`config.mk`:
```
export PLATFORM = asap7
export DESIGN_NAME = gba_cart_bus
export DESIGN_NICKNAME = d
export VERILOG_FILES = /design/src/rtl/gba_cart_bus_pkg.sv /design/src/rtl/gba_cart_bus_sync.sv /design/src/rtl/gba_cart_bus.sv
export SDC_FILE = /design/constraint.sdc
export NUM_CORES = 1
export LEC_CHECK = 0
export BUFFER_PORTS_ARGS = -buffer_cell BUFx3_ASAP7_75t_R
export CAP_MARGIN = 20
export CELL_PAD_IN_SITES_DETAIL_PLACEMENT = 1
export CELL_PAD_IN_SITES_GLOBAL_PLACEMENT = 2
export CORE_ASPECT_RATIO = 0.6
export CORE_MARGIN = 0.5
export CORE_UTILIZATION = 43
export CORNER = BC
export CTS_CLUSTER_SIZE = 12
export DETAILED_ROUTE_END_ITERATION = 10
export GPL_TIMING_DRIVEN = 0
export HOLD_SLACK_MARGIN = 12.0
export PLACE_DENSITY_LB_ADDON = 0.25
export SYNTH_ARGS = -nofsm -noshare
export SYNTH_HDL_FRONTEND = slang
export SYNTH_SLANG_ARGS = --single-unit
```
`constraint.sdc`:
```
# times in ps, capacitances in fF
create_clock -name clk -period 300 [get_ports clk]
set_input_delay 0 -clock clk [delete_from_list [all_inputs] [get_ports clk]]
set_output_delay 0 -clock clk [all_outputs]
set_load 0.5 [all_outputs]
```
`src/rtl/gba_cart_bus_pkg.sv`:
```
// Shared types and constants for the GBA cartridge-edge front end.
package gba_cart_bus_pkg;

  localparam int unsigned HA_W        = 24;
  localparam int unsigned CART_ADDR_W = 26;
  localparam int unsigned DATA_W      = 16;
  localparam int unsigned REGION_BIT  = 25;

  localparam logic [1:0] DATA_WIDTH_8  = 2'b01;
  localparam logic [1:0] DATA_WIDTH_16 = 2'b10;

  localparam logic [1:0] S_IDLE     = 2'd0;
  localparam logic [1:0] S_RD_WAIT  = 2'd1;
  localparam logic [1:0] S_RD_DRIVE = 2'd2;
  localparam logic [1:0] S_WR       = 2'd3;

  typedef struct packed {
    logic [CART_ADDR_W-1:0] addr;
    logic [1:0]             width;
    logic [DATA_W-1:0]      wr_data;
  } cart_req_t;

  // ROM byte address is the halfword address shifted left, region bit clear
  function automatic cart_req_t rom_req(input logic [HA_W-1:0] ha, input logic [DATA_W-1:0] data);
    cart_req_t r;
    r.addr    = {1'b0, ha, 1'b0};
    r.width   = DATA_WIDTH_16;
    r.wr_data = data;
    return r;
  endfunction

  function automatic cart_req_t sram_req(input logic [15:0] addr, input logic [7:0] data);
    cart_req_t r;
    r.addr             = '0;
    r.addr[15:0]       = addr;
    r.addr[REGION_BIT] = 1'b1;
    r.width            = DATA_WIDTH_8;
    r.wr_data          = {8'h00, data};
    return r;
  endfunction

endpackage

```
`src/rtl/gba_cart_bus_sync.sv`:
```
// Multi-flop synchroniser with rise/fall pulses taken from the last two stages of the chain.
module gba_sync #(
  parameter int unsigned SYNC_STAGES = 2,
  parameter int unsigned W           = 1,
  parameter logic [W-1:0] RST_VAL    = '0
) (
  input  logic         clk,
  input  logic         rst,
  input  logic [W-1:0] d,
  output logic [W-1:0] q,
  output logic [W-1:0] rise,
  output logic [W-1:0] fall
);

  // One extra history stage behind the synchronised output for edge detection
  logic [W-1:0] stg [SYNC_STAGES+1];

  always_ff @(posedge clk or negedge rst) begin
    if (!rst) begin
      for (int unsigned i = 0; i <= SYNC_STAGES; i++) stg[i] <= RST_VAL;
    end else begin
      stg[0] <= d;
      for (int unsigned i = 1; i <= SYNC_STAGES; i++) stg[i] <= stg[i-1];
    end
  end

  assign q    = stg[SYNC_STAGES-1];
  assign rise = stg[SYNC_STAGES-1] & ~stg[SYNC_STAGES];
  assign fall = ~stg[SYNC_STAGES-1] & stg[SYNC_STAGES];

endmodule

```
`src/rtl/gba_cart_bus.sv`:
```
// GBA cartridge-edge front end: synchronises GBA strobes, tracks the ROM address and
// turns ROM/SRAM accesses into cart_rd/cart_wr requests towards the mux.
module gba_cart_bus
  import gba_cart_bus_pkg::*;
#(
  parameter int unsigned SYNC_STAGES = 2,
  parameter int unsigned MISS_CNT_W  = 16
) (
  input  logic                   clk,
  input  logic                   rst,
  input  logic                   gba_ncs,
  input  logic                   gba_ncs2,
  input  logic                   gba_nrd,
  input  logic                   gba_nwr,
  input  logic [15:0]            gba_ad_i,
  input  logic [7:0]             gba_a_i,
  output logic [15:0]            gba_ad_o,
  output logic                   gba_ad_oe,
  output logic [7:0]             gba_a_o,
  output logic                   gba_a_oe,
  output logic                   cart_rd,
  output logic                   cart_wr,
  output logic [CART_ADDR_W-1:0] cart_addr,
  output logic [1:0]             cart_data_width,
  output logic [DATA_W-1:0]      cart_wr_data,
  input  logic [DATA_W-1:0]      cart_rd_data,
  input  logic                   cart_rd_valid,
  output logic [MISS_CNT_W-1:0]  rd_miss_cnt
);

  // strobe vector order: {nwr, nrd, ncs2, ncs}
  logic [3:0]  strb_s, strb_rise, strb_fall;
  logic [23:0] bus_s, bus_rise, bus_fall;

  gba_sync #(.SYNC_STAGES(SYNC_STAGES), .W(4), .RST_VAL(4'hF)) u_strb_sync (
    .clk  (clk),
    .rst  (rst),
    .d    ({gba_nwr, gba_nrd, gba_ncs2, gba_ncs}),
    .q    (strb_s),
    .rise (strb_rise),
    .fall (strb_fall)
  );

  gba_sync #(.SYNC_STAGES(SYNC_STAGES), .W(24), .RST_VAL(24'h0)) u_bus_sync (
    .clk  (clk),
    .rst  (rst),
    .d    ({gba_a_i, gba_ad_i}),
    .q    (bus_s),
    .rise (bus_rise),
    .fall (bus_fall)
  );

  logic unused_sync;
  assign unused_sync = ^{strb_fall[1], bus_rise, bus_fall};

  logic        ncs_s, ncs2_s;
  logic        ncs_fall, ncs_rise, ncs2_rise;
  logic        nrd_fall, nrd_rise, nwr_fall, nwr_rise;
  logic [15:0] ad_s;
  logic [7:0]  a_s;

  assign ncs_s     = strb_s[0];
  assign ncs2_s    = strb_s[1];
  assign ncs_fall  = strb_fall[0];
  assign ncs_rise  = strb_rise[0];
  assign ncs2_rise = strb_rise[1];
  assign nrd_fall  = strb_fall[2];
  assign nrd_rise  = strb_rise[2];
  assign nwr_fall  = strb_fall[3];
  assign nwr_rise  = strb_rise[3];
  assign ad_s      = bus_s[15:0];
  assign a_s       = bus_s[23:16];

  logic [HA_W-1:0] ha;
  logic [15:0]     sram_addr_q;

  // ROM halfword address: load on chip-select fall, advance after every strobe while selected
  always_ff @(posedge clk or negedge rst) begin
    if (!rst) begin
      ha <= '0;
    end else if (ncs_fall) begin
      ha <= {a_s, ad_s};
    end else if (!ncs_s && (nrd_rise || nwr_rise)) begin
      ha <= ha + HA_W'(1);
    end
  end

  always_ff @(posedge clk or negedge rst) begin
    if (!rst) begin
      sram_addr_q <= '0;
    end else if (!ncs2_s && (nrd_fall || nwr_fall)) begin
      sram_addr_q <= ad_s;
    end
  end

  logic [1:0]            state, state_nxt;
  cart_req_t             req_q, req_nxt;
  logic                  rom_q, rom_nxt;
  logic                  rd_nxt, wr_nxt;
  logic [15:0]           ad_o_nxt;
  logic [7:0]            a_o_nxt;
  logic                  ad_oe_nxt, a_oe_nxt;
  logic [MISS_CNT_W-1:0] miss_nxt;
  logic                  cs_low, rom_cs, acc_cs_rise;

  // ROM select wins whenever both chip selects are low
  assign rom_cs      = !ncs_s;
  assign cs_low      = !ncs_s || !ncs2_s;
  assign acc_cs_rise = rom_q ? ncs_rise : ncs2_rise;

  always_ff @(posedge clk or negedge rst) begin
    if (!rst) begin
      state       <= S_IDLE;
      req_q       <= '0;
      rom_q       <= 1'b0;
      cart_rd     <= 1'b0;
      cart_wr     <= 1'b0;
      gba_ad_o    <= '0;
      gba_ad_oe   <= 1'b0;
      gba_a_o     <= '0;
      gba_a_oe    <= 1'b0;
      rd_miss_cnt <= '0;
    end else begin
      state       <= state_nxt;
      req_q       <= req_nxt;
      rom_q       <= rom_nxt;
      cart_rd     <= rd_nxt;
      cart_wr     <= wr_nxt;
      gba_ad_o    <= ad_o_nxt;
      gba_ad_oe   <= ad_oe_nxt;
      gba_a_o     <= a_o_nxt;
      gba_a_oe    <= a_oe_nxt;
      rd_miss_cnt <= miss_nxt;
    end
  end

  always_comb begin
    state_nxt = state;
    req_nxt   = req_q;
    rom_nxt   = rom_q;
    rd_nxt    = cart_rd;
    wr_nxt    = 1'b0;
    ad_o_nxt  = gba_ad_o;
    ad_oe_nxt = gba_ad_oe;
    a_o_nxt   = gba_a_o;
    a_oe_nxt  = gba_a_oe;
    miss_nxt  = rd_miss_cnt;
    case (state)
      S_IDLE: begin
        if (nrd_fall && cs_low) begin
          rom_nxt   = rom_cs;
          req_nxt   = rom_cs ? rom_req(ha, 16'h0) : sram_req(ad_s, 8'h00);
          rd_nxt    = 1'b1;
          state_nxt = S_RD_WAIT;
        end else if (nwr_rise && cs_low) begin
          rom_nxt   = rom_cs;
          req_nxt   = rom_cs ? rom_req(ha, ad_s) : sram_req(sram_addr_q, a_s);
          wr_nxt    = 1'b1;
          state_nxt = S_WR;
        end
      end
      S_RD_WAIT: begin
        // A strobe release before data arrives abandons the read; late valid is dropped
        if (nrd_rise || acc_cs_rise) begin
          rd_nxt    = 1'b0;
          state_nxt = S_IDLE;
          if (nrd_rise && (rd_miss_cnt != {MISS_CNT_W{1'b1}})) begin
            miss_nxt = rd_miss_cnt + MISS_CNT_W'(1);
          end
        end else if (cart_rd_valid) begin
          rd_nxt    = 1'b0;
          state_nxt = S_RD_DRIVE;
          if (rom_q) begin
            ad_o_nxt  = cart_rd_data;
            ad_oe_nxt = 1'b1;
          end else begin
            a_o_nxt  = cart_rd_data[7:0];
            a_oe_nxt = 1'b1;
          end
        end
      end
      S_RD_DRIVE: begin
        if (nrd_rise || acc_cs_rise) begin
          ad_oe_nxt = 1'b0;
          a_oe_nxt  = 1'b0;
          ad_o_nxt  = '0;
          a_o_nxt   = '0;
          state_nxt = S_IDLE;
        end
      end
      S_WR: begin
        req_nxt   = '0;
        state_nxt = S_IDLE;
      end
      default: begin
        state_nxt = S_IDLE;
      end
    endcase
  end

  assign cart_addr       = req_q.addr;
  assign cart_data_width = req_q.width;
  assign cart_wr_data    = req_q.wr_data;

endmodule
```
== Word level (Yosys, flattened, before mapping) ==
Cells that the tools add are included.

* Register bits: 191
* Logic and storage cells: 103

* $add $sub $neg: 2
* Eq/ne operators: 12
* Multiplexer cells: 42
* Bitwise operators: 4
* Reduce and logical (&&, ||, !) cells: 24

{| class="wikitable"
|+ Operators by type and width
! cell !! number
|-
| 44-bit 2-to-1 mux || 4
|-
| 44-bit case mux with 2 select lines || 1
|-
| 16-bit 2-to-1 mux || 4
|-
| 24-bit 2-to-1 mux || 2
|-
| 8-bit 2-to-1 mux || 4
|-
| 16-bit case mux with 2 select lines || 1
|-
| 24-bit by 1-bit adder with 24-bit output, second input constant || 1
|-
| 16-bit by 1-bit adder with 16-bit output, second input constant || 1
|-
| 1-bit 2-to-1 mux || 16
|-
| 16-bit inequality test, second input constant || 1
|-
| 8-bit case mux with 2 select lines || 1
|-
| 2-bit inequality test, second input constant || 6
|-
| 2-bit 2-to-1 mux || 5
|-
| 5-bit AND reduction || 2
|-
| 2-bit nonzero test || 5
|-
| 3-bit AND reduction || 3
|-
| 4-bit AND || 2
|-
| 4-bit NOT || 2
|-
| 2-bit case mux with 4 select lines || 1
|-
| 3-bit inequality test, second input constant || 2
|-
| 1-bit case mux with 2 select lines || 3
|-
| 1-bit logical AND || 5
|-
| 2-bit == test, second input constant || 2
|-
| 1-bit logical OR || 4
|-
| 4 further kinds || 6
|}

== Logic depth before layout (Yosys ltp) ==
Gate-level depths: netlist of run 1.

* Depth after elaboration: 6
* Depth in mapped cells: 8
* Depth with buffers taken out: 5

== Cells and area by module ==
From an unflattened synthesis of run 1, not the netlist that was laid out.

* Cells, all modules: 894
* Area, all modules: 141.309 µm²

{| class="wikitable"
|+ By module, submodules not included
! module !! instances !! cells each !! area each (µm²) !! seq. area each (µm²)
|-
| gba_cart_bus || 1 || 668 || 97.132 || 49.280
|-
| gba_sync at u_bus_sync || 1 || 193 || 37.835 || 27.294
|-
| gba_sync at u_strb_sync || 1 || 33 || 6.342 || 4.549
|}

== Worst setup path before layout of run 1 ==
Ideal clock, no wire load.

* Path type: reg-to-reg
* Start point: reg ha[3]
* End point: reg ha[17]
* Setup time: 14.7 ps
* Data arrival time: 203.6 ps
* Required time: 285.3 ps
* Slack: 81.7 ps
* Stages on the path, launching flop included: 6
* Buffers on the path: 0
* Clock period less this slack: 218.3 ps
* Path through: DFFASRHQNx1 -> OR5x1 -> OR4x1 -> OR4x1 -> XOR2x2 -> OA21x2

* Cells in the longest elaborated chain, start to end: 3

{| class="wikitable"
|+ Ends and longest elaborated chain
! item !! line !! text
|-
| start: declaration || gba_cart_bus.sv:74 || <nowiki>logic [HA_W-1:0] ha;</nowiki>
|-
| start signal: assignment || gba_cart_bus.sv:82 || <nowiki>ha <= {a_s, ad_s};</nowiki>
|-
| start signal: assignment || gba_cart_bus.sv:84 || <nowiki>ha <= ha + HA_W'(1);</nowiki>
|-
| 24-bit by 1-bit adder with 24-bit output || gba_cart_bus.sv:84 ||
|-
| 24-bit 2-to-1 mux || gba_cart_bus.sv:83 || <nowiki>end else if (!ncs_s && (nrd_rise || nwr_rise)) begin</nowiki>
|-
| 24-bit 2-to-1 mux || gba_cart_bus.sv:81 || <nowiki>end else if (ncs_fall) begin</nowiki>
|}

Every way passes these cells. The select of a mux whose other input is x is not followed.
A chain may end at the register's enable or synchronous reset.

== Final worst setup path of run 1 ==
* Start point: reg state[0]
* End point: reg gba_ad_o[11]

* Cells in the longest elaborated chain, start to end: 3
* Elaborated cells between the ends (all ways): 9

{| class="wikitable"
|+ Ends and longest elaborated chain
! item !! line !! text
|-
| start: declaration || gba_cart_bus.sv:96 || <nowiki>logic [1:0] state, state_nxt;</nowiki>
|-
| start signal: assignment || gba_cart_bus.sv:124 || <nowiki>state <= state_nxt;</nowiki>
|-
| 2-bit by 1-bit == test with 1-bit output / 2-bit == test (equally long branches) || gba_cart_bus.sv:148 || <nowiki>case (state)</nowiki>
|-
| 2-bit inequality test (no source line) / 2-bit nonzero test (equally long branches) || n/a ||
|-
| 5-bit AND reduction (no source line) || n/a ||
|-
| end signal: assignment || gba_cart_bus.sv:129 || <nowiki>gba_ad_o <= ad_o_nxt;</nowiki>
|-
| end: declaration || gba_cart_bus.sv:17 || <nowiki>output logic [15:0] gba_ad_o,</nowiki>
|}

Parallel ways exist; a longest one is shown, timed or not.

==> results.sh, run 1 <==
export IMPL_cp_common_cell="BUFx2"
export IMPL_worstSetupPathType="flip-flop to flip-flop"
export IMPL_leakage_nw=83.1
export IMPL_start_util=0.439
export IMPL_clkLatencyLatePin_ps=62
export IMPL_ctsHtreeMaxLevel=4
export IMPL_yosysUniqueCellTypes=34
export IMPL_multi_input_area_sq_um=42.3
export IMPL_maxSlewViolCount=0
export IMPL_cp_num_buf_inv=4
export IMPL_finalInstanceArea_sq_um=178
export IMPL_syn_area_sq_um=125
export IMPL_syn_inst=771
export IMPL_fp_dieArea_sq_um=326
export IMPL_wl_per_cell_microns=2.35
export IMPL_die_y_microns=14.2
export IMPL_slew_headroom=0.182
export IMPL_clock_sinks=190
export IMPL_track_usage=0.129
export IMPL_drt_antenna_violating_nets=0
export IMPL_period_share=0.922
export IMPL_start_kind="flip-flop"
export IMPL_crit_slowest_cell="DFFASRHQNx1"
export IMPL_synth_seq_cells=190
export IMPL_diodes=0
export IMPL_cts_clk_slew_worst_paths_ps=15
export IMPL_yosys_warnings=1
export IMPL_critPathTopFamily="buffers and inverters"
export IMPL_setup_viol=0
export IMPL_cts_setup_buffers=0
export IMPL_tightest_slew_ps=262
export IMPL_vias_per_cell=6.86
export IMPL_dp_hpwl_mm=2.08
export IMPL_hold_viol_final=0
export IMPL_syn2layout_area_growth_pct=43.0
export IMPL_cap_violations=0
export IMPL_ctsLongestPathBuffers=2
export IMPL_finalPower_mw=3.37
export IMPL_dieWidth_microns=23.0
export IMPL_finalNetCount=1473
export IMPL_syn_area_per_cell_sq_um=0.162
export IMPL_rows=48
export IMPL_grt_first_pass_wirelength_mm=5.15
export IMPL_portBuffers=134
export IMPL_fill_cells=2140
export IMPL_cp_cell_sequence="INVx1, OA211x2, BUFx2, AND2x4, NOR2x1, BUFx2, AO22x1, BUFx2"
export IMPL_placed_cell_area_sq_um=148
export IMPL_vias=10533
export IMPL_final_setup_tns_ps=0
export IMPL_gp_congestion=0.574
export IMPL_synth_yosys_seq_area_share=0.578
export IMPL_drive_above_1_share=0.429
export IMPL_grt_max_degree=67
export IMPL_m2_length_mm=1.45
export IMPL_period_minus_slack_ps=277
export IMPL_io_pins=135
export IMPL_min_path_type="input port to asynchronous set/reset pin"
export IMPL_vdd_drop_max_uv=11900
export IMPL_power_density_nw_per_um2=18900
export IMPL_critPathRequiredTime_ps=344
export IMPL_crit_fanout=10
export IMPL_first_pass_iters=4
export IMPL_status="complete, no violations"
export IMPL_slowest_delay_ps=57
export IMPL_regArea_sq_um=72.0
export IMPL_cts_buffers=17
export IMPL_cts_root_buf="BUFx8"
export IMPL_grt_ovfl_total=0
export IMPL_wl_m3_mm=1.77
export IMPL_route_detailed_drc=0
export IMPL_core_sq_um=284
export IMPL_cts_tree="done"
export IMPL_cp_arrival_ps=320
export IMPL_rsz0062_at_grt="false"
export IMPL_wl_mm=3.61
export IMPL_cp_end_kind="flip-flop"
export IMPL_wl_m4_microns=301
export IMPL_clock_skew_ps=7.08
export IMPL_first_global_vias=9329
export IMPL_drtIter0Drc=301
export IMPL_max_freq_mhz=3620
[flip-flops by register name (all words and copies together) (netlist names), 16 cells and up]
name and cells:
ha 24, cart_wr_data 16, cart_addr 25, sram_addr_q 16, rd_miss_cnt 16, u_bus_sync.stg 24
u_bus_sync.q 24, gba_ad_o 16
[cell type report]
type	count	share of cell area
flip-flops and latches	190	0.404
multi-input cells	374	0.237
repair buffers	447	0.197
tie cells	190	0.0466
inverters	167	0.0411
clock buffers	19	0.0312
plain buffers	39	0.0164
well taps	96	0.0157
clock inverters	13	0.0106
[cells in the final DEF, fill, tap and decap left out, types with 11 or more instances in the layout]
| cell type | synthesis | layout |
|---|---|---|
| AND2x2 | 32 | 32 |
| AO21x1 | 25 | 25 |
| AO221x1 | 16 | 16 |
| AO22x1 | 11 | 11 |
| AO32x1 | 27 | 27 |
| AOI211x1 | 16 | 16 |
| AOI21x1 | 19 | 19 |
| BUFx16f | 0 | 18 |
| BUFx2 | 36 | 348 |
| BUFx3 | 2 | 135 |
| DFFASRHQNx1 | 190 | 190 |
| INVx1 | 166 | 166 |
| NAND2x1 | 35 | 35 |
| NOR2x1 | 14 | 14 |
| OA21x2 | 31 | 31 |
| OAI21x1 | 13 | 13 |
| OAI22x1 | 29 | 29 |
| OR3x1 | 24 | 24 |
| OR4x1 | 18 | 18 |
| TIEHIx1 | 1 | 190 |
[timing repair]
item | CTS | global route
hold buffers | 248 | 63
endpoints found under the setup margin | 0 | 0
endpoints found under the hold margin | 133 | 34
resized for setup | 0 | 0
[report_power, final]
part / total (mW) / internal, mW / switching (mW)
clock: 0.994 / 0.558 / 0.436
combinational: 1.12 / 0.605 / 0.510
sequential: 1.26 / 1.09 / 0.163
total: 3.37 / 2.26 / 1.11
[tightest hold or removal path: stages]
cell	delay, ps
BUFx2	10
BUFx2	12
BUFx4	16
BUFx2	64
[Yosys cell counts, drive strengths merged]
| library cell | instances | area share |
|---|---|---|
| AND2 | 33 | 0.024 |
| AND3 | 7 | 0.0050 |
| AO21 | 25 | 0.018 |
| AO22 | 11 | 0.012 |
| AO221 | 16 | 0.019 |
| AO32 | 27 | 0.025 |
| AOI21 | 19 | 0.018 |
| AOI211 | 16 | 0.022 |
| AOI22 | 9 | 0.011 |
| AOI221 | 1 | 0.0016 |
| BUF | 39 | 0.023 |
| DFFASRHQN | 190 | 0.58 |
| INV | 167 | 0.059 |
| NAND2 | 35 | 0.025 |
| NAND3 | 1 | 0.0013 |
| NOR2 | 14 | 0.0098 |
| NOR3 | 3 | 0.0039 |
| OA21 | 31 | 0.025 |
| OA211 | 5 | 0.0047 |
| OA22 | 8 | 0.0094 |
| OAI21 | 13 | 0.012 |
| OAI22 | 29 | 0.034 |
| OR2 | 10 | 0.0070 |
| OR3 | 24 | 0.017 |
| OR4 | 18 | 0.015 |
| OR5 | 8 | 0.0075 |
| TIEHI | 1 | 0.00035 |
| XNOR2 | 10 | 0.013 |
| XOR2 | 1 | 0.0013 |
[metrics by stage]
stage	worst slack [ps]	cells	hold WS [ps]	utilization
CTS	33.1	1472	-41.4	0.611
finish	23.5	1535	4.16	0.627
floorplan	81.7	960	-25.8	-
global route	20.2	1535	12.1	0.627
global placement	50.8	1190	0.180	0.519
detailed placement	50.1	1192	0.230	0.521
[logic make-up (layout without fill, tap and decap cells)]
group	count (synthesis)	count (layout)	synth area share
flops	190	190	0.578
simple gates	153	153	0.114
xor+xnor	11	11	0.0142
compound gates	210	210	0.211
other cells	1	190	0.000351
buf+inv	206	685	0.0821
[layer usage]
layer,global-route usage,part of all wire,vias up
M1,-,-,3708
M2,0.320,0.40,6052
M3,0.250,0.49,649
M4,0.0350,0.083,124
M5,0.0277,0.024,0
M6,0,0,0
M7,0,0,-
[final timing paths]
path                                                    from                      endpoint  slack (ps)  cells past startpoint
min in group clk                                 gba_ad_i[4]  u_bus_sync.stg[52]$_DFF_PN0_          12                      7
worst max register to register          state[0]$_DFFE_PN0P_      gba_ad_o[11]$_DFFE_PN0P_          23                      8
worst min register to register  u_bus_sync.stg[54]$_DFF_PN0_     u_bus_sync.q[6]$_DFF_PN0_          28                      1
max in group asynchronous                                rst  u_strb_sync.stg[1]$_DFF_PN1_         119                      6
worst min-delay path                                     rst  u_bus_sync.stg[50]$_DFF_PN0_           4                      4
worst max-delay path                    state[0]$_DFFE_PN0P_      gba_ad_o[11]$_DFFE_PN0P_          23                      8
Power figures use the tool's default switching activity.
==> run 2, diff against run 1 <==
Settings changed: ABC_AREA set to 1.
==> run 2 against run 1 <==
Compared with the run above: count of clock-buffer cells in the layout fell by 1; first-iteration DRC count fell by 50%; critical path depth rose by 1; area after synthesis rose by 14%; combinational power rose by 17%; routed wire length rose by 15%; global-route usage rose by 0.87 points; sequential share of layout area fell by 3.8 points; via count rose by 9.9%; hold slack improved by 7.8 ps; non-clock buffer count fell by 25; largest cell class unchanged.
==> results.sh, run 2 <==
export IMPL_rsz0062_at_grt="false"
export IMPL_min_path_type="input port to flip-flop"
export IMPL_crit_slowest_cell="DFFASRHQNx1"
export IMPL_drtIter0Drc=149
export IMPL_clock_sinks=190
export IMPL_gp_congestion=0.591
export IMPL_postSynth_asyncResetShare=1.00
export IMPL_routed_top_layer="M5"
export IMPL_tightest_slew_ps=134
export IMPL_maxSlewViolCount=0
export IMPL_cp_end_kind="flip-flop"
export IMPL_first_global_vias=10974
export IMPL_period_minus_slack_ps=259
export IMPL_core_sq_um=329
export IMPL_diodes=0
export IMPL_hold_slack_ps=12.0
export IMPL_cp_common_cell="INVx1"
export IMPL_syn_area_per_cell_sq_um=0.144
export IMPL_m2_length_mm=1.69
export IMPL_slew_headroom=0.582
export IMPL_power_density_nw_per_um2=18400
export IMPL_syn_inst=992
export IMPL_critPathRequiredTime_ps=346
export IMPL_synth_yosys_seq_area_share=0.505
export IMPL_dp_hpwl_mm=2.55
export IMPL_vias=11576
export IMPL_cp_cell_sequence="INVx1, NOR2x1, NAND2x1, INVx1, AOI21x1, BUFx6f, NAND2x2, BUFx2, OAI21x1"
export IMPL_largest_reg_flops=25
export IMPL_vdd_drop_max_uv=6800
export IMPL_cp_arrival_ps=304
export IMPL_ctsHtreeMaxLevel=4
export IMPL_io_pins=135
export IMPL_status="complete, no violations"
export IMPL_wl_mm=4.15
export IMPL_period_share=0.862
export IMPL_worstSetupPathType="flip-flop to flip-flop"
export IMPL_postCtsHoldBufs=283
export IMPL_hold_viol_final=0
export IMPL_syn2layout_area_growth_pct=37.8
export IMPL_cts_buffers=17
export IMPL_route_detailed_drc=0
export IMPL_yosys_cell_count_top_type="INVx1"
export IMPL_wl_m3_mm=1.96
export IMPL_cap_violations=0
export IMPL_synth_largest_area_cell="DFFASRHQNx1"
export IMPL_synth_area_leaders="DFFASRHQNx1, NAND2x1, OAI21x1"
export IMPL_setup_viol=0
export IMPL_die_y_microns=15.1
export IMPL_yosysUniqueCellTypes=33
export IMPL_syn_area_sq_um=143
export IMPL_dieWidth_microns=24.5
export IMPL_fp_dieArea_sq_um=370
export IMPL_slowest_delay_ps=55
export IMPL_drt_antenna_violating_nets=0
export IMPL_clock_skew_ps=8.78
export IMPL_wl_per_cell_microns=2.39
export IMPL_portBuffers=134
export IMPL_cts_setup_buffers=0
export IMPL_wl_m4_microns=397
export IMPL_leakage_nw=95.7
export IMPL_grt_ovfl_total=0
export IMPL_netlist_top_cells_count="INVx1, DFFASRHQNx1, NAND2x1"
export IMPL_final_cell_mix="BUFx2, INVx1, DFFASRHQNx1, TIEHIx1, BUFx3"
export IMPL_grt_first_pass_wirelength_mm=6.22
export IMPL_cts_root_buf="BUFx8"
export IMPL_layout_commonest_cell="BUFx2"
export IMPL_cts_tree="done"
export IMPL_synth_top_area_share=0.505
export IMPL_cts_repair_resize_count=0
export IMPL_rows=52
export IMPL_max_freq_mhz=3870
export IMPL_cts_clk_slew_worst_paths_ps=13
export IMPL_finalNetCount=1667
export IMPL_yosys_warnings=1
export IMPL_drive_above_1_share=0.371
export IMPL_clkLatencyLatePin_ps=64
export IMPL_grt_max_degree=71
export IMPL_first_pass_iters=4
export IMPL_start_util=0.433
export IMPL_vias_per_cell=6.66
export IMPL_ys_flop_type="DFFASRHQNx1"
export IMPL_final_setup_tns_ps=0
export IMPL_start_kind="flip-flop"
export IMPL_track_usage=0.137
export IMPL_synth_seq_cells=190
export IMPL_ctsLongestPathBuffers=2
export IMPL_crit_fanout=10
run 2: cell families (layout without fill, tap and decap cells):
kind of cell,Yosys count,in the layout,synth area share
simple gates,310,310,0.204
buf+inv,245,697,0.0892
compound gates,228,228,0.182
flops,190,190,0.505
xor+xnor,18,18,0.0202
other cells,1,190,0.000307
run 2: layout make-up:
class / instances / area, sq um
repair buffers: 420 / 33.3
fillers: 2451 / 133
clock buffers: 18 / 5.54
flip-flops and latches: 190 / 72.0
clock inverters: 14 / 3.72
inverters: 204 / 9.17
multi-input cells: 556 / 57.8
plain buffers: 41 / 3.54
tie cells: 190 / 8.31
well taps: 104 / 3.03
run 2: metal layers:
metal	vias up	global-route usage
M2	6549	0.347
M6	0	0
M4	130	0.0363
M3	757	0.265
M1	4140	-
M5	0	0.0281
M7	-	0
run 2: power breakdown:
part	internal (mW)	switching (mW)	total, mW
Combinational	0.607	0.699	1.31
Sequential	1.06	0.177	1.23
Clock	0.582	0.496	1.08
Total	2.25	1.37	3.62
run 2: per-stage QoR:
stage / utilization / setup WS (ps) / std cells / power, mW / instance area (sq um)
after global routing: 0.597 / 32.9 / 1737 / 3.72 / 196
after global placement: 0.503 / 53.0 / 1419 / 2.41 / 166
after detailed placement: 0.506 / 54.6 / 1422 / 2.43 / 167
after floorplan: - / 79.9 / 1181 / 2.03 / 151
after CTS: 0.597 / 46.7 / 1737 / 3.60 / 196
final: 0.597 / 41.3 / 1737 / 3.62 / 196
run 2: final timing paths:
check                                             end  depth (start not counted)                    startpoint  slack [ps]
setup / recovery               gba_a_o[6]$_DFFE_PN0P_                          9          state[1]$_DFFE_PN0P_          41
hold / removal                 gba_a_o[5]$_DFFE_PN0P_                          9               cart_rd_data[5]          12
setup reg to reg               gba_a_o[6]$_DFFE_PN0P_                          9          state[1]$_DFFE_PN0P_          41
hold reg to reg            u_bus_sync.q[11]$_DFF_PN0_                          1  u_bus_sync.stg[59]$_DFF_PN0_          29
max in group asynchronous          ha[11]$_DFFE_PN0P_                          8                           rst         155
min in group asynchronous  rd_miss_cnt[7]$_DFFE_PN0P_                          6                           rst          14
run 2: critical path: cells and delay by family (launching register included):
kind            cells  cell delay (ps)
buf+inv             4               83
flops               1               55
simple gates        3               54
compound gates      2               45
==> run 3, diff against run 2 <==
Settings changed: CORE_MARGIN 0.5 to unset, CTS_CLUSTER_DIAMETER set to 20.
==> run 3 against run 2 <==
Compared with the run above: first-iteration DRC count is 61% higher; count of clock-buffer cells in the layout is 1 higher; sequential share of layout area is 0.10 points higher; largest cell class unchanged.
==> results.sh, run 3 (synthesis results as in run 2) <==
export IMPL_wl_per_cell_microns=2.41
export IMPL_cp_arrival_ps=304
export IMPL_critPathRequiredTime_ps=344
export IMPL_grt_ovfl_total=0
export IMPL_vias_per_cell=6.77
export IMPL_fill_cells=2450
export IMPL_cp_end_kind="flip-flop"
export IMPL_finalNetCount=1671
export IMPL_cts_setup_buffers=0
export IMPL_dp_cells=1420
export IMPL_largest_reg_flops=25
export IMPL_dieWidth_microns=25.5
export IMPL_startpoint="u_strb_sync.q[2]$_DFF_PN1_"
export IMPL_cp_cell_sequence="NAND2x2, AOI21x1, INVx2, NAND2x1, AOI21x1, INVx3, BUFx4f, OAI22x1"
export IMPL_cts_tree="done"
export IMPL_final_cell_mix="BUFx2, INVx1, DFFASRHQNx1, TIEHIx1, BUFx3"
export IMPL_tightest_slew_ps=115
export IMPL_period_minus_slack_ps=260
export IMPL_portBuffers=134
export IMPL_cap_violations=0
export IMPL_critPathTopFamily="buffers and inverters"
export IMPL_max_freq_mhz=3850
export IMPL_fp_dieArea_sq_um=411
export IMPL_cts_root_buf="BUFx8"
export IMPL_clock_skew_ps=9.07
export IMPL_leakage_nw=95.5
export IMPL_drtIter0Drc=240
export IMPL_dp_hpwl_mm=2.55
export IMPL_grt_max_degree=67
export IMPL_grt_first_pass_wirelength_mm=6.38
export IMPL_power_density_nw_per_um2=18300
export IMPL_crit_slowest_cell="DFFASRHQNx1"
export IMPL_final_setup_tns_ps=0
export IMPL_period_share=0.866
export IMPL_r2r_start="u_strb_sync.q[2]$_DFF_PN1_"
export IMPL_gp_congestion=0.586
export IMPL_drive_above_1_share=0.372
export IMPL_maxSlewViolCount=0
export IMPL_start_kind="flip-flop"
export IMPL_worstSetupPathType="flip-flop to flip-flop"
export IMPL_syn2layout_area_growth_pct=37.4
export IMPL_clkLatencyLatePin_ps=65
export IMPL_core_sq_um=323
export IMPL_wl_mm=4.20
export IMPL_rsz0062_at_grt="false"
export IMPL_min_path_type="input port to flip-flop"
export IMPL_status="complete, no violations"
export IMPL_finalNonFillerCells=1738
export IMPL_ctsLongestPathBuffers=2
export IMPL_vias=11758
export IMPL_first_global_vias=10946
export IMPL_cp_common_cell="AOI21x1"
export IMPL_route_detailed_drc=0
export IMPL_hold_viol_final=0
export IMPL_ctsHtreeMaxLevel=4
export IMPL_track_usage=0.126
export IMPL_start_util=0.442
export IMPL_layout_commonest_cell="BUFx2"
export IMPL_first_pass_iters=4
export IMPL_worstHoldStart="cart_rd_data[4]"
export IMPL_cts_buffers=17
export IMPL_drt_antenna_violating_nets=0
export IMPL_cts_repair_resize_count=0
export IMPL_rows=51
export IMPL_cts_clk_slew_worst_paths_ps=17
export IMPL_io_pins=135
export IMPL_clock_sinks=190
export IMPL_vdd_drop_max_uv=6210
export IMPL_crit_fanout=10
export IMPL_diodes=0
export IMPL_setup_viol=0
export IMPL_cp_num_buf_inv=3
export IMPL_slew_headroom=0.641
export IMPL_die_y_microns=16.1
export IMPL_slowest_delay_ps=54
[run 3: cell type report]
type	count	area (sq um)	area share
clock inverter	12	2.83	0.0144
inverter	204	9.17	0.0468
tie	190	8.31	0.0424
multi-input combinational	556	57.8	0.295
tap	102	2.97	0.0152
clock buffer	19	5.66	0.0289
timing repair buffer	424	33.6	0.172
buffer	41	3.54	0.0181
sequential	190	72.0	0.368
[run 3: worst min-delay path: cells and delay by family]
kind / cells / cell delay [ps]
AOI/OAI and AO/OA: 1 / 6
buffers and inverters: 6 / 65
and+or+nand+nor: 2 / 17
[run 3: layer usage]
metal  up-vias  wire (microns)  track usage
M7           -               0            0
M6           0               0            0
M5           0             110       0.0252
M4         113             469       0.0417
M3         816            1940        0.237
M2        6682            1680        0.316
M1        4147               -            -
[run 3: report_power, final]
part / leakage [nW] / switching, mW / internal [mW]
combinational: 67.2 / 0.704 / 0.607
sequential: 21.4 / 0.176 / 1.06
clock: 6.82 / 0.456 / 0.577
[run 3: path summary, 6_finish.rpt]
check | end | slack (ps) | cells past startpoint
min in group asynchronous | u_strb_sync.stg[9]$_DFF_PN1_ | 31 | 8
min | gba_a_o[4]$_DFFE_PN0P_ | 14 | 9
max in group asynchronous | u_strb_sync.stg[0]$_DFF_PN1_ | 169 | 9
min reg2reg | u_bus_sync.q[1]$_DFF_PN0_ | 27 | 1
max reg2reg | cart_addr[23]$_DFFE_PN0P_ | 40 | 8
max | cart_addr[23]$_DFFE_PN0P_ | 40 | 8
[run 3: what timing repair did]
action | CTS | global route
hold buffers | 287 | 0
hold endpoints to repair | 245 | 0
endpoints found under the setup margin | 0 | 0
[run 3: through the flow]
step                utilization  area [sq um]  hold WS, ps  setup WS [ps]  power, mW
finish                    0.607           196         14.3           40.2       3.58
global route              0.607           196         16.2           36.3       3.69
CTS                       0.607           196         12.1           47.7       3.56
detailed placement        0.516           167        0.239           57.3       2.43
global placement          0.513           166        0.196           55.5       2.42
floorplan                     -           151        -25.8           79.9       2.03
